<file path="src/rtl/bitonic_loader.sv">
// Serial-to-parallel front end for the bitonic network: packs a batch of
// elements into one flat vector, pulses valid, then waits for done.
module bitonic_loader #(
  parameter int                    DATA_WIDTH  = 8,
  parameter int                    NODE_ORDER  = 3,
  parameter int                    NODE_DWIDTH = 64,
  parameter logic [DATA_WIDTH-1:0] PAD_VALUE   = {DATA_WIDTH{1'b1}}
) (
  input  logic                   clk,
  input  logic                   reset,
  input  logic [DATA_WIDTH-1:0]  in_data,
  input  logic                   in_valid,
  input  logic                   in_last,
  output logic                   in_ready,
  output logic                   valid,
  output logic [NODE_DWIDTH-1:0] data_in,
  input  logic                   done,
  output logic                   busy,
  output logic [NODE_ORDER:0]    count
);

  localparam int                NUM_ELEM = 2 ** NODE_ORDER;
  localparam logic [NODE_ORDER:0] LAST_IDX = (NODE_ORDER + 1)'(NUM_ELEM - 1);
  localparam logic [NODE_ORDER:0] FULL_CNT = (NODE_ORDER + 1)'(NUM_ELEM);

  generate
    if (NODE_DWIDTH != DATA_WIDTH * NUM_ELEM) begin : g_bad_width
      $error("bitonic_loader: NODE_DWIDTH must equal DATA_WIDTH*2**NODE_ORDER");
    end
    if (NODE_ORDER < 1 || NODE_ORDER > 6) begin : g_bad_order
      $error("bitonic_loader: NODE_ORDER must be within 1..6");
    end
  endgenerate

  typedef enum logic [1:0] {
    ST_FILL,
    ST_ISSUE,
    ST_WAIT
  } state_t;

  state_t                  state;
  state_t                  state_nxt;
  logic                    ready_en;
  logic                    done_q;
  logic                    accept;
  logic                    batch_end;
  logic                    done_rise;
  logic [NODE_DWIDTH-1:0]  data_nxt;

  assign accept    = in_valid & in_ready;
  assign batch_end = accept & (in_last | (count == LAST_IDX));
  assign done_rise = done & ~done_q;

  always_ff @(posedge clk) begin
    if (reset) begin
      state <= ST_FILL;
    end else begin
      state <= state_nxt;
    end
  end

  // A done level left over from before the issue cycle is already in done_q,
  // so only a fresh rise observed in WAIT releases the batch.
  always_comb begin
    state_nxt = state;
    unique case (state)
      ST_FILL:  if (batch_end) state_nxt = ST_ISSUE;
      ST_ISSUE: state_nxt = ST_WAIT;
      ST_WAIT:  if (done_rise) state_nxt = ST_FILL;
      default:  state_nxt = ST_FILL;
    endcase
  end

  always_comb begin
    in_ready = (state == ST_FILL) & ready_en;
    valid    = (state == ST_ISSUE);
    busy     = (state != ST_FILL);
  end

  // Current slot takes the element; on an early last every higher slot is padded.
  always_comb begin
    data_nxt = data_in;
    for (int i = 0; i < NUM_ELEM; i++) begin
      if ((NODE_ORDER + 1)'(i) == count) begin
        data_nxt[DATA_WIDTH*i +: DATA_WIDTH] = in_data;
      end else if (in_last && ((NODE_ORDER + 1)'(i) > count)) begin
        data_nxt[DATA_WIDTH*i +: DATA_WIDTH] = PAD_VALUE;
      end
    end
  end

  always_ff @(posedge clk) begin
    if (reset) begin
      ready_en <= 1'b0;
      done_q   <= 1'b0;
      count    <= '0;
      data_in  <= '0;
    end else begin
      ready_en <= 1'b1;
      done_q   <= done;
      if (accept) begin
        data_in <= data_nxt;
        if (count != FULL_CNT) begin
          count <= count + 1'b1;
        end
      end else if (state == ST_WAIT && done_rise) begin
        count <= '0;
      end
    end
  end

endmodule

</file>
<file path="config.mk">
export PLATFORM = asap7
export DESIGN_NAME = bitonic_loader
export DESIGN_NICKNAME = d
export VERILOG_FILES = /design/src/rtl/bitonic_loader.sv
export SDC_FILE = /design/constraint.sdc
export NUM_CORES = 1
export LEC_CHECK = 0
export BUFFER_PORTS_ARGS = -buffer_cell BUFx2_ASAP7_75t_R
export CAP_MARGIN = 20
export CELL_PAD_IN_SITES_DETAIL_PLACEMENT = 1
export CELL_PAD_IN_SITES_GLOBAL_PLACEMENT = 2
export CORE_MARGIN = 2
export CORE_UTILIZATION = 37
export CORNER = BC
export CTS_BUF_LIST = BUFx4_ASAP7_75t_R
export DETAILED_ROUTE_END_ITERATION = 6
export PLACE_DENSITY_LB_ADDON = 0.1
export SLEW_MARGIN = 20
export SYNTH_ARGS = -nofsm -noshare
export SYNTH_HDL_FRONTEND = slang
export SYNTH_SLANG_ARGS = --single-unit
</file>
<file path="constraint.sdc">
# times in ps, capacitances in fF
create_clock -name clk -period 195 [get_ports clk]
set_input_delay 9.75 -clock clk [delete_from_list [all_inputs] [get_ports clk]]
set_output_delay 9.75 -clock clk [all_outputs]
set_load 1 [all_outputs]
</file>
==> results, run 1 <==
- After detailed routing, the number of remaining DRC violations is 0.
- Counting tap cells, the placed design contains a total of 460 instances.
- The die height is around 15 um.
- During I/O placement, the number of pins put on the boundary was 84.
- The pre-CTS setup slack is 9.095 ps.
- The total of max-cap violations is 0.
- For this block, the routed nets add up to between 1 and 1.5 mm of wire.
- Entering global routing, the biggest net connects 57 pins.
- The number of buffers created by CTS is 9.
- The detailed-routed wire length on M4 is about 72 um.
- The count of input and output buffers is 83.
- In the finished design, the share of the clock period the worst path needs comes to 0.9519.
- The first routing iteration left 60 violations.
- The share of the Yosys chip area taken by registers is 0.4548.
- The predominant post-synthesis flop cell is DFFHQNx1.
- At the pin with the least slew margin, the transition time is a little under 90 ps.
- The aggregate global-route resource usage is 0.05949.
- The gate count of the mapped netlist is around 310.
- Of all cell types, the one taking the most synthesized area is DFFHQNx1.
- The flow ran to the end, and the final reports show no timing, DRC or antenna violations.
- The maximum root-to-sink buffer count is 2.
- The first detailed-routing pass ran for 2 iterations.
- The Yosys warning count is 1.
- The M2 layer wirelength in the final routing is 494 um.
- Of all nets on the critical path, the largest fanout is 8.
- The adder-cell share of the synthesized area is 0.
- The CTS clock-pin slew for the worst setup and hold paths is approximately 17 ps.
- The growth of design area from synthesis to finish is 21.73%.
- The CTS tree is done.
- The first global-routing pass estimated about 1.7 mm of wire.
- The summed negative setup slack over all endpoints is 0 ps.
- The die covers ~230 um^2.
- In this run the standard cell core region covers between 100 and 150 um^2.
- The number of nets in the synthesized netlist is about 330.
- The critical path class is flop to flop.
- For the worst setup path, the data required time is 229 ps.
- The max-slew violation count is 0.
- The internal portion of the total power is around 0.81 mW.
- The count of nets left with antenna violations once routing finished came out at 0.
- The switching fraction of total power is 0.2881.
- In this run the tightest slew margin relative to its limit is 0.7203.
- The kind of launch point of the worst setup path is a flop.
- The peak supply drop is around 6.8 mV.
- The mean instance size in the synthesized netlist is roughly 0.15 um^2.
- The xor and xnor area share after synthesis is 0.
- The clock net in this run drives a total of slightly above 70 sinks.
- By count the netlist is led by INVx1 (79), DFFHQNx1 (72), AOI221x1 (56).
- For this configuration, the core starts out at a cell density of 0.3861.
- Yosys attributes the largest share of cell area to DFFHQNx1 (45%), AOI221x1 (25%), INVx1 (7.5%), NAND2x1 (2.8%), BUFx2 (2.1%).
- The reported leakage power is roughly 28 nW.
- In the detailed route, the total length drawn on M3 is a little over 500 um.
- The post-DP HPWL is 829.2 um.
- Based on the critical path, the design can be clocked at up to around 5400 MHz.
- The number of placement rows is 40.
- The root cell of the clock tree is BUFx4.
- At the end of routability-driven placement, the weighted congestion stood at between 0.5 and 0.6.
- Setup repair after global routing left no endpoint under its margin.
- Of the total power, registers draw 0.552.
- STA puts the critical path data arrival time at ~220 ps.
- The cell area power density is just over 20000 nW/um^2.
- The via count is about 3300.
- Measured on the finished design, the core utilization comes to 0.4700.
- Final hold analysis gives a worst-case slack of between 1.5 and 2 ps.
- The final hold violation count is 0.
- INVx1 is the most common cell in the netlist.
- The simple-gate share of the synthesized area is 0.1121.
- The number of diodes added for antenna fixing is 0.
- The share of total power dissipated in combinational logic is 0.151.
- The nature of the critical path endpoint is a flop.
- Measured along the x axis, the die boundary spans ~15 um.
- The post-CTS repair timing setup buffer count is 0.
- The fraction of M4 tracks used by global routing is 0.02016.
- Of the cells placed in the final design, the portion with a size suffix greater than 1 is 0.3852.
- The number of global-route vias before repair is ~3000.
- The number of unique standard cell types used by synthesis is 28.
- The global routing's busiest layer is M2.
- Once routing completed, OpenROAD measured the worst setup slack at around 9.4 ps.
- In this run, synthesis produced a sequential element count of between 70 and 80.
- Of the post-synthesis cell area, the dominant cell type holds 0.4548.
- The power dissipated by switching net loads is roughly 0.33 mW.
- Clock latency on the worst-skew pair, taken at its later pin, is ~47 ps.
- After synthesis, the largest family of logic cells by area is compound AO/OA/AOI/OAI gates.
- The routed length per placed instance is 2.273 um.
- Clock skew on the completed layout was measured at roughly 2.7 ps.
- The count of endpoints failing setup in the final report is 0.
- For this run, global-route usage on M2 was measured as 0.1360.
- The area fraction in compound gates after synthesis is 0.3054.
- Of the total power, the clock network draws 0.297.
- CTS built an H-tree with a depth of 3.
- The final net count is about 430.
- The smallest clock period supported by the final layout is computed as 185.6 ps.
- Using the TritonRoute via totals, the vias-per-cell ratio works out to roughly 6.5.
- For this run, asynchronously set or reset flops after synthesis account for 0.
- The aggregate global routing overflow is 0.
- The number of cells in the finished layout apart from fillers is roughly 500.
- The fraction of M3 tracks used by global routing is 0.1115.
- The cell area that synthesis handed to floorplanning was about 46 um^2.
- The class of the tightest hold or removal check is primary input to flop.
timing repair:
action                     4_1_cts  5_1_grt
gates resized for setup          0        1
hold buffers                    22        0
hold endpoints to repair        14        0
setup endpoints to repair        0        4
layout make-up:
| type | instances | area (um^2) |
|---|---|---|
| fill | 806 | 63.36 |
| sequential | 72 | 21.01 |
| multi-input combinational | 134 | 19.27 |
| timing repair buffer | 115 | 8.588 |
| inverter | 81 | 3.572 |
| tap | 80 | 2.333 |
| clock buffer | 9 | 0.9185 |
| clock inverter | 7 | 0.4957 |
sequential cells by signal, summed over array words and instances, names as in the netlist:
name / cells
count: 4
state: 2
done_q: 1
ready_en: 1
data_in: 64
placed cells by master (no fill, tap or decap), drive strengths merged:
cell and count:
NOR2 8, AND5 1, NOR3 1, OR5 1, AOI21 3, AOI221 56
INV 88, DFFHQN 72, OR3 6, AO221 1, BUF 124, OAI21 1
AND4 5, AO21 7, OA21 5, NAND2 17, OR2 2, OA211 8
AND3 4, AND2 6, OR4 2
cells by family (layout without fill, tap and decap cells):
| family | count (synthesis) | count (layout) |
|---|---|---|
| DFF | 72 | 72 |
| and+or+nand+nor | 53 | 53 |
| AOI/OAI and AO/OA | 81 | 81 |
| buffers and inverters | 106 | 212 |
per-layer routing:
metal / vias up / part of all wire
M3: 157 / 0.45
M2: 1771 / 0.44
M1: 1269 / -
M7: - / 0
M4: 60 / 0.064
M5: 0 / 0.048
M6: 0 / 0
path summary, 6_finish.rpt:
kind	start	end	slack (ps)	cells after the start
max	state[1]$_SDFFE_PP0P_	data_in[29]$_SDFFE_PP0P_	9	4
min	reset	count[0]$_SDFFE_PP0P_	2	4
max reg2reg	state[1]$_SDFFE_PP0P_	data_in[29]$_SDFFE_PP0P_	9	4
min reg2reg	data_in[17]$_SDFFE_PP0P_	data_in[17]$_SDFFE_PP0P_	43	1
worst max-delay path: stages (launching register included):
cell,delay (ps)
DFFHQNx2,55
NAND2x2,10
OR4x2,45
AO21x1,40
AOI221x1,17
stage by stage:
step / area [um^2] / total power, mW
after floorplan: 46.16 / 0.7523
after global placement: 53.16 / 0.8079
after detailed placement: 53.16 / 0.8088
after CTS: 56.18 / 1.140
after global routing: 56.19 / 1.163
final: 56.19 / 1.131
power by group through the flow:
stage | Clock, mW | Sequential (mW) | Combinational (mW)
floorplan | 0 | 0.641 | 0.111
global placement | 0 | 0.645 | 0.163
detailed placement | 0 | 0.645 | 0.164
CTS | 0.341 | 0.625 | 0.174
global route | 0.354 | 0.626 | 0.182
finish | 0.336 | 0.624 | 0.171
No activity file was read; power rests on OpenSTA's default activity.
==> inputs of run 2 (changes only) <==
--- a/config.mk
+++ b/config.mk
@@ -14,7 +14,7 @@
 export CORNER = BC
 export CTS_BUF_LIST = BUFx4_ASAP7_75t_R
 export DETAILED_ROUTE_END_ITERATION = 6
-export PLACE_DENSITY_LB_ADDON = 0.1
+export PLACE_DENSITY = 0.85
 export SLEW_MARGIN = 20
 export SYNTH_ARGS = -nofsm -noshare
 export SYNTH_HDL_FRONTEND = slang
==> run 2 against run 1 <==
Effect of this change: count of clock-buffer cells in the layout is the same; highest routed layer unchanged; routed wire length grew 0.62%; cell area grew 0.10%; die area is the same; hold slack gained 3.3 ps; sequential cell count is the same; via count is essentially flat; critical path depth is the same; register-to-register slack lost 4 ps; largest power group unchanged; fmax shrank 2.2%; final cell count is the same; critical path type unchanged.
==> results, run 2 (synthesis results as in run 1) <==
- The flow ran to the end, and the final reports show no timing, DRC or antenna violations.
- For the worst-skew pair, the clock arrives at the later sink with an insertion delay of between 40 and 50 ps.
- In the finished design, the share of the clock period the worst path needs comes to 0.9732.
- The number of buffers and inverters on the critical path is 0.
- In this run the static leakage power is around 28 nW.
- The class of the tightest hold or removal check is primary input to flop.
- In this run the count of I/O pins placed on the die edge is 84.
- The uppermost layer routed is M5.
- For this run, the post-layout net count is about 430.
- The worst setup path is of the flop to flop kind.
- The floorplan step set the die height to around 15 um.
- The wire length on M3 is around 540 um.
- The global placer's final weighted congestion is between 0.5 and 0.6.
- The count of endpoints failing setup in the final report is 0.
- The part of the power in the clock network is 0.307.
- The largest net degree at the start of global routing is 35.
- TritonCTS created 9 clock buffers.
- The post-CTS repair timing setup buffer count is 0.
- Measured against its own limit, the worst slew margin works out to 0.7114.
- In the detailed route, the total length drawn on M4 is just over 80 um.
- The final hold violation count came to 0.
- OpenSTA, run right after detailed placement, puts the worst setup slack at around 3.3 ps.
- The internal power summed over all cells is 0.8097 mW.
- The delay of the slowest cell on the worst path is 60 ps.
- The largest registers in the layout are data_in x64, count x4, state x2.
- Of the total power, the share spent switching nets is 0.2942.
- The aggregate global routing overflow is 0.
- The summed negative setup slack over all endpoints is 0 ps.
- The via count is between 3000 and 4000.
- For this run, the total global-route usage over all layers was measured as 0.05952.
- The overall routed net length is approximately 1.1 mm.
- The most flop-heavy register is data_in.
- The slowest library cell on the worst path is DFFHQNx1.
- Setup repair after global routing left no endpoint under its margin.
- STA classifies the critical path endpoint as a flop.
- Walking the worst path, the cells encountered are NAND2x2 > OR4x2 > AO21x1 > AOI221x1.
- The global-route wire length before repair is about 1.7 mm.
- The family with the most delay on the worst path is flip-flops.
- The tree built by TritonCTS fans out to 72 sinks.
- Leaving out fill and tap cells, the most frequent cell in the layout is BUFx2.
- The sequential cell fraction of total power is 0.544.
- The kind of launch point of the worst setup path is a flop.
- The count of input and output buffers is between 80 and 90.
- The power dissipated by switching net loads is 0.3376 mW.
- After detailed routing, the number of vias per cell comes to about 6.5.
- The CTS clock-pin slew for the worst setup and hold paths is ~19 ps.
- After the first detailed-routing iteration, the DRC count stood at 23.
- From synthesis to final layout, the design area changed by 21.86%.
- In this run the remaining antenna-violating nets after routing total 0.
- The count of H-tree levels built during CTS is 3.
- Setup slack on the critical path of the routed design comes to about 5.2 ps.
- Clock skew on the completed layout was measured at approximately 3 ps.
- Of all nets on the critical path, the largest fanout is 8.
- The proportion of layout cells with a drive suffix above 1 is 0.3900.
- In this run the core area contains 40 standard-cell rows.
- The relative contribution of combinational cells to total power is 0.149.
- The die area is 230.1 um^2.
- The root cell of the clock tree is BUFx4.
- The max-slew violation count is 0.
- The number of remaining DRC errors is 0.
- The maximum root-to-sink buffer count is 2.
- TritonCTS built the clock tree.
- The total of max-cap violations is 0.
- The critical path data required time is 229 ps.
- At the pin with the least slew margin, the transition time is roughly 92 ps.
- The data arrival time of the worst path is around 220 ps.
- The maximum clock frequency is between 5000 and 6000 MHz.
- The die is 15.17 um wide.
- The post-DP HPWL is roughly 840 um.
- The number of global-route vias before repair came to about 3000.
- In the layout the commonest cells are BUFx2 (105), INVx1 (79), DFFHQNx1 (72).
- The worst-case IR drop observed on VDD is just under 8 mV.
- The number of diodes added for antenna fixing is 0.
- The length of the first detailed-routing pass in iterations is 4.
- The M2 layer wirelength in the final routing is 469 um.
- Dividing the detail-routed wire length by the instance count gives approximately 2.3 um.
- The floorplan step defined a core boundary enclosing around 120 um^2.
- The cell area power density is ~20000 nW/um^2.
- The clock period minus final worst setup slack is between 150 and 200 ps.
- For this configuration, the core starts out at a cell density of 0.3861.
- The number of flip-flops under the largest register name is between 60 and 70.
[run 2: changes by cell type in the layout (fill, tap and decap cells not counted)]
| cell | delta |
|---|---|
| AND4x2 | +3 |
| INVx3 | +1 |
| BUFx6f | -1 |
| INVx6 | +1 |
| INVx5 | +1 |
| DFFHQNx1 | +1 |
| BUFx3 | +1 |
| DFFHQNx2 | -1 |
| INVx4 | -1 |
| AND4x1 | -3 |
| INVx2 | -2 |
[run 2: through the flow]
stage / power (mW) / cell area, um^2 / hold WS, ps / utilization / std cells
final: 1.147 / 56.25 / 5.078 / 0.4705 / 498
after detailed placement: 0.8083 / 53.10 / 26.01 / 0.4441 / 460
after global routing: 1.180 / 56.25 / 3.378 / 0.4705 / 498
after global placement: 0.8067 / 53.10 / 25.69 / 0.4441 / 460
after CTS: 1.154 / 56.21 / 2.873 / 0.4701 / 498
after floorplan: 0.7523 / 46.16 / 12.71 / - / 312
[run 2: final cells by class]
class / count / area, um^2
inverters: 81 / 3.572
fillers: 796 / 63.31
clock buffers: 9 / 0.9185
multi-input cells: 134 / 19.32
clock inverters: 7 / 0.5832
repair buffers: 115 / 8.529
well taps: 80 / 2.333
flip-flops and latches: 72 / 21.00
[run 2: power groups by stage]
stage	registers, mW	clock network [mW]	logic, mW
2_1_floorplan	0.641	0	0.111
3_3_place_gp	0.645	0	0.161
3_5_place_dp	0.645	0	0.163
4_1_cts	0.625	0.355	0.174
5_1_grt	0.626	0.372	0.182
6_report	0.624	0.352	0.171
[run 2: worst paths after layout]
kind / from / end / slack (ps) / cells past startpoint
hold / removal: reset / count[3]$_SDFFE_PP0P_ / 5 / 4
setup / recovery: state[1]$_SDFFE_PP0P_ / data_in[24]$_SDFFE_PP0P_ / 5 / 4
setup reg to reg: state[1]$_SDFFE_PP0P_ / data_in[24]$_SDFFE_PP0P_ / 5 / 4
hold reg to reg: data_in[60]$_SDFFE_PP0P_ / data_in[60]$_SDFFE_PP0P_ / 43 / 1
[run 2: worst register-to-register path: stages (launching register included)]
cell and delay, ps:
DFFHQNx1 60, NAND2x2 11, OR4x2 46, AO21x1 42
AOI221x1 18
[run 2: timing repair]
item | in CTS | in global routing
resized for setup | 0 | 3
hold buffers | 22 | 0
endpoints found under the hold margin | 13 | 0
endpoints found under the setup margin | 0 | 19
[run 2: per-layer routing]
metal | vias to the layer above | track usage
M2 | 1772 | 0.1305
M6 | 0 | 0
M1 | 1269 | -
M3 | 155 | 0.1152
M4 | 63 | 0.02563
M5 | 0 | 0.01957
M7 | - | 0
==> inputs of run 3 (changes only) <==
--- a/config.mk
+++ b/config.mk
@@ -5,7 +5,7 @@
 export SDC_FILE = /design/constraint.sdc
 export NUM_CORES = 1
 export LEC_CHECK = 0
-export BUFFER_PORTS_ARGS = -buffer_cell BUFx2_ASAP7_75t_R
+export BUFFER_PORTS_ARGS = -buffer_cell BUFx4_ASAP7_75t_R
 export CAP_MARGIN = 20
 export CELL_PAD_IN_SITES_DETAIL_PLACEMENT = 1
 export CELL_PAD_IN_SITES_GLOBAL_PLACEMENT = 2
==> run 3 against run 2 <==
Effect of this change: clock skew shrank 0.15 ps; fmax up 2.3%; die area unchanged; hold slack worse by 0.73 ps; combinational power increased by 14%; highest routed layer unchanged.
==> results, run 3 (synthesis results as in run 1) <==
- The clock net sink count is 72.
- The tree is rooted in a BUFx4.
- The via count is around 3300.
- The I/O pin count is between 80 and 90.
- The peak supply drop is approximately 7.2 mV.
- The total overflow left after global routing is 0.
- The post-CTS repair timing setup buffer count is 0.
- The detailed-routed wire length on M4 is a little over 90 um.
- The routed length per placed instance is 2.320 um.
- For this design the ratio of total power to cell area is approximately 20000 nW/um^2.
- The remaining number of nets flagged by the antenna check after routing is 0.
- The max-slew violation count came to 0.
- Dividing the final minimum period by the clock period gives 0.9511.
- The aggregate global-route resource usage is 0.06005.
- Across all setup checks in the final design, the least slack found is roughly 9.5 ps.
- The clock arrives with approximately 2.9 ps of skew.
- The growth of design area from synthesis to finish is 27.01%.
- Traced cell by cell, the critical path runs through INVx1 > OR3x1 > OR4x1 > AOI221x1.
- In the layout the commonest cells are BUFx4 (92), INVx1 (79), DFFHQNx1 (72).
- Grouping stages by cell kind, the critical path spends the most delay in simple AND/OR/NAND/NOR gates.
- The startpoint identified for the worst hold timing path is done.
- The run finished with clean final reports.
- The CTS clock-pin slew for the worst setup and hold paths is between 15 and 20 ps.
- The critical path in this run is classified as flop to flop.
- Entering global routing, the biggest net connects 59 pins.
- The die is between 15 and 20 um wide.
- The length of the first detailed-routing pass in iterations is 3.
- Setup repair after global routing left no endpoint under its margin.
- The proportion of layout cells with a drive suffix above 1 is 0.3861.
- The nature of the critical path endpoint is a flop.
- STA puts the critical path data arrival time at between 200 and 250 ps.
- The total of max-cap violations is 0.
- STA puts the critical path data required time at 230 ps.
- The global placer's final weighted congestion is 0.5514.
- The reported leakage power is slightly above 30 nW.
- The count of input and output buffers is just over 80.
- The wire length on M3 is approximately 550 um.
- The number of buffers created by CTS is 9.
- The pre-CTS setup slack is ~9.3 ps.
- The die area is roughly 230 um^2.
- The later-pin clock latency in the skew report is 47 ps.
- In this run the core area contains 40 standard-cell rows.
- The final layout contains between 400 and 500 nets.
- The slew at the pin closest to its max-slew limit is 94.50 ps.
- In this run the critical register-to-register path is launched from state[0]$_SDFFE_PP0P_.
- The largest fanout on the critical path is 8.
- The slowest library cell on the worst path is OR4x1.
- The die is 15.17 um tall.
- The most flop-heavy register is data_in.
- The most frequent standard cell in the layout excluding fill and tap cells is BUFx4.
- The violation count after the first detailed-routing iteration is between 70 and 80.
- The via density per instance is between 6 and 7.
- The number of global-route vias before repair is between 3000 and 4000.
- The overall routed net length is 1.153 mm.
- In the final layout, the registers with the most flip-flops are data_in x64, count x4, state x2.
- The post-route worst hold slack is ~4.3 ps.
- The repair_antennas step left the layout with diodes totalling 0.
- In the routed design, unresolved DRC markers number 0.
- The number of buffers and inverters on the critical path is 1.
- The clock passes through at most 2 buffers.
- The M2 layer wirelength in the final routing is ~460 um.
- In this run the tightest slew margin relative to its limit is 0.7047.
- On the worst path, the slowest cell contributes a delay of between 50 and 60 ps.
- The post-DP HPWL is between 800 and 900 um.
- The CTS tree is done.
- The clock period minus final worst setup slack is roughly 190 ps.
- The filler cell count is approximately 770.
- The critical path starts at state[0]$_SDFFE_PP0P_.
- The summed negative setup slack over all endpoints is 0 ps.
- The global-route wire length before repair is 1.728 mm.
- The count of H-tree levels built during CTS is 3.
- STA classifies the critical path startpoint as a flop.
- Setup violations remaining at the end of the flow were counted as 0.
- The core region is 119.6 um^2.
- Timing would allow up to 5392 MHz.
- The number of flip-flops under the largest register name is between 60 and 70.
- The final hold violation count came to 0.
- The path class of the tightest hold or removal check is primary input to flop.
- The starting density of the core is 0.3861.
-- run 3: changes by cell type in the layout (fill, tap and decap cells not counted), moves of 2 or more --
cell	delta
AND4x1	+3
BUFx2	-84
AO21x1	-2
AND4x2	-3
BUFx4	+83
AO21x2	+2
-- run 3: timing repair --
action / CTS / global route
endpoints found under the setup margin: 0 / 11
gates resized for setup: 0 / 2
hold buffers: 21 / 0
endpoints found under the hold margin: 13 / 0
-- run 3: worst paths after layout --
check	to	slack [ps]	depth (start not counted)
setup / recovery	data_in[47]$_SDFFE_PP0P_	10	4
hold / removal	done_q$_SDFF_PP0_	4	4
setup reg to reg	data_in[47]$_SDFFE_PP0P_	10	4
hold reg to reg	data_in[61]$_SDFFE_PP0P_	43	1
-- run 3: cell type report --
cell class,instances,area [um^2],share of cell area
clock inverter,7,0.5686,0.009699
tap,80,2.333,0.03979
multi-input combinational,134,19.30,0.3293
inverter,81,3.572,0.06093
sequential,72,21.00,0.3581
timing repair buffer,114,10.94,0.1865
clock buffer,9,0.9185,0.01567
-- run 3: report_power, final --
part / internal (mW) / switching, mW
sequential: 0.599 / 0.0253
clock: 0.131 / 0.224
combinational: 0.103 / 0.0924
total: 0.833 / 0.342
-- run 3: metrics by stage --
stage | area (um^2) | utilization | power (mW) | cells
global placement | 55.58 | 0.4649 | 0.8317 | 460
finish | 58.63 | 0.4904 | 1.175 | 497
CTS | 58.60 | 0.4901 | 1.180 | 497
detailed placement | 55.58 | 0.4649 | 0.8336 | 460
global route | 58.63 | 0.4904 | 1.206 | 497
floorplan | 46.16 | - | 0.7523 | 312
-- run 3: metal layers --
layer  up-vias  share of wire  GRT usage
M4          62          0.080    0.02341
M7           -              0          0
M5           0          0.047    0.02027
M3         173           0.48     0.1186
M6           0              0          0
M2        1772           0.39     0.1305
M1        1267              -          -
-- run 3: worst reg2reg max path, stage by stage (launching register included) --
cell      delay, ps
DFFHQNx1         50
INVx1            21
OR3x1            33
OR4x1            51
AOI221x1         19
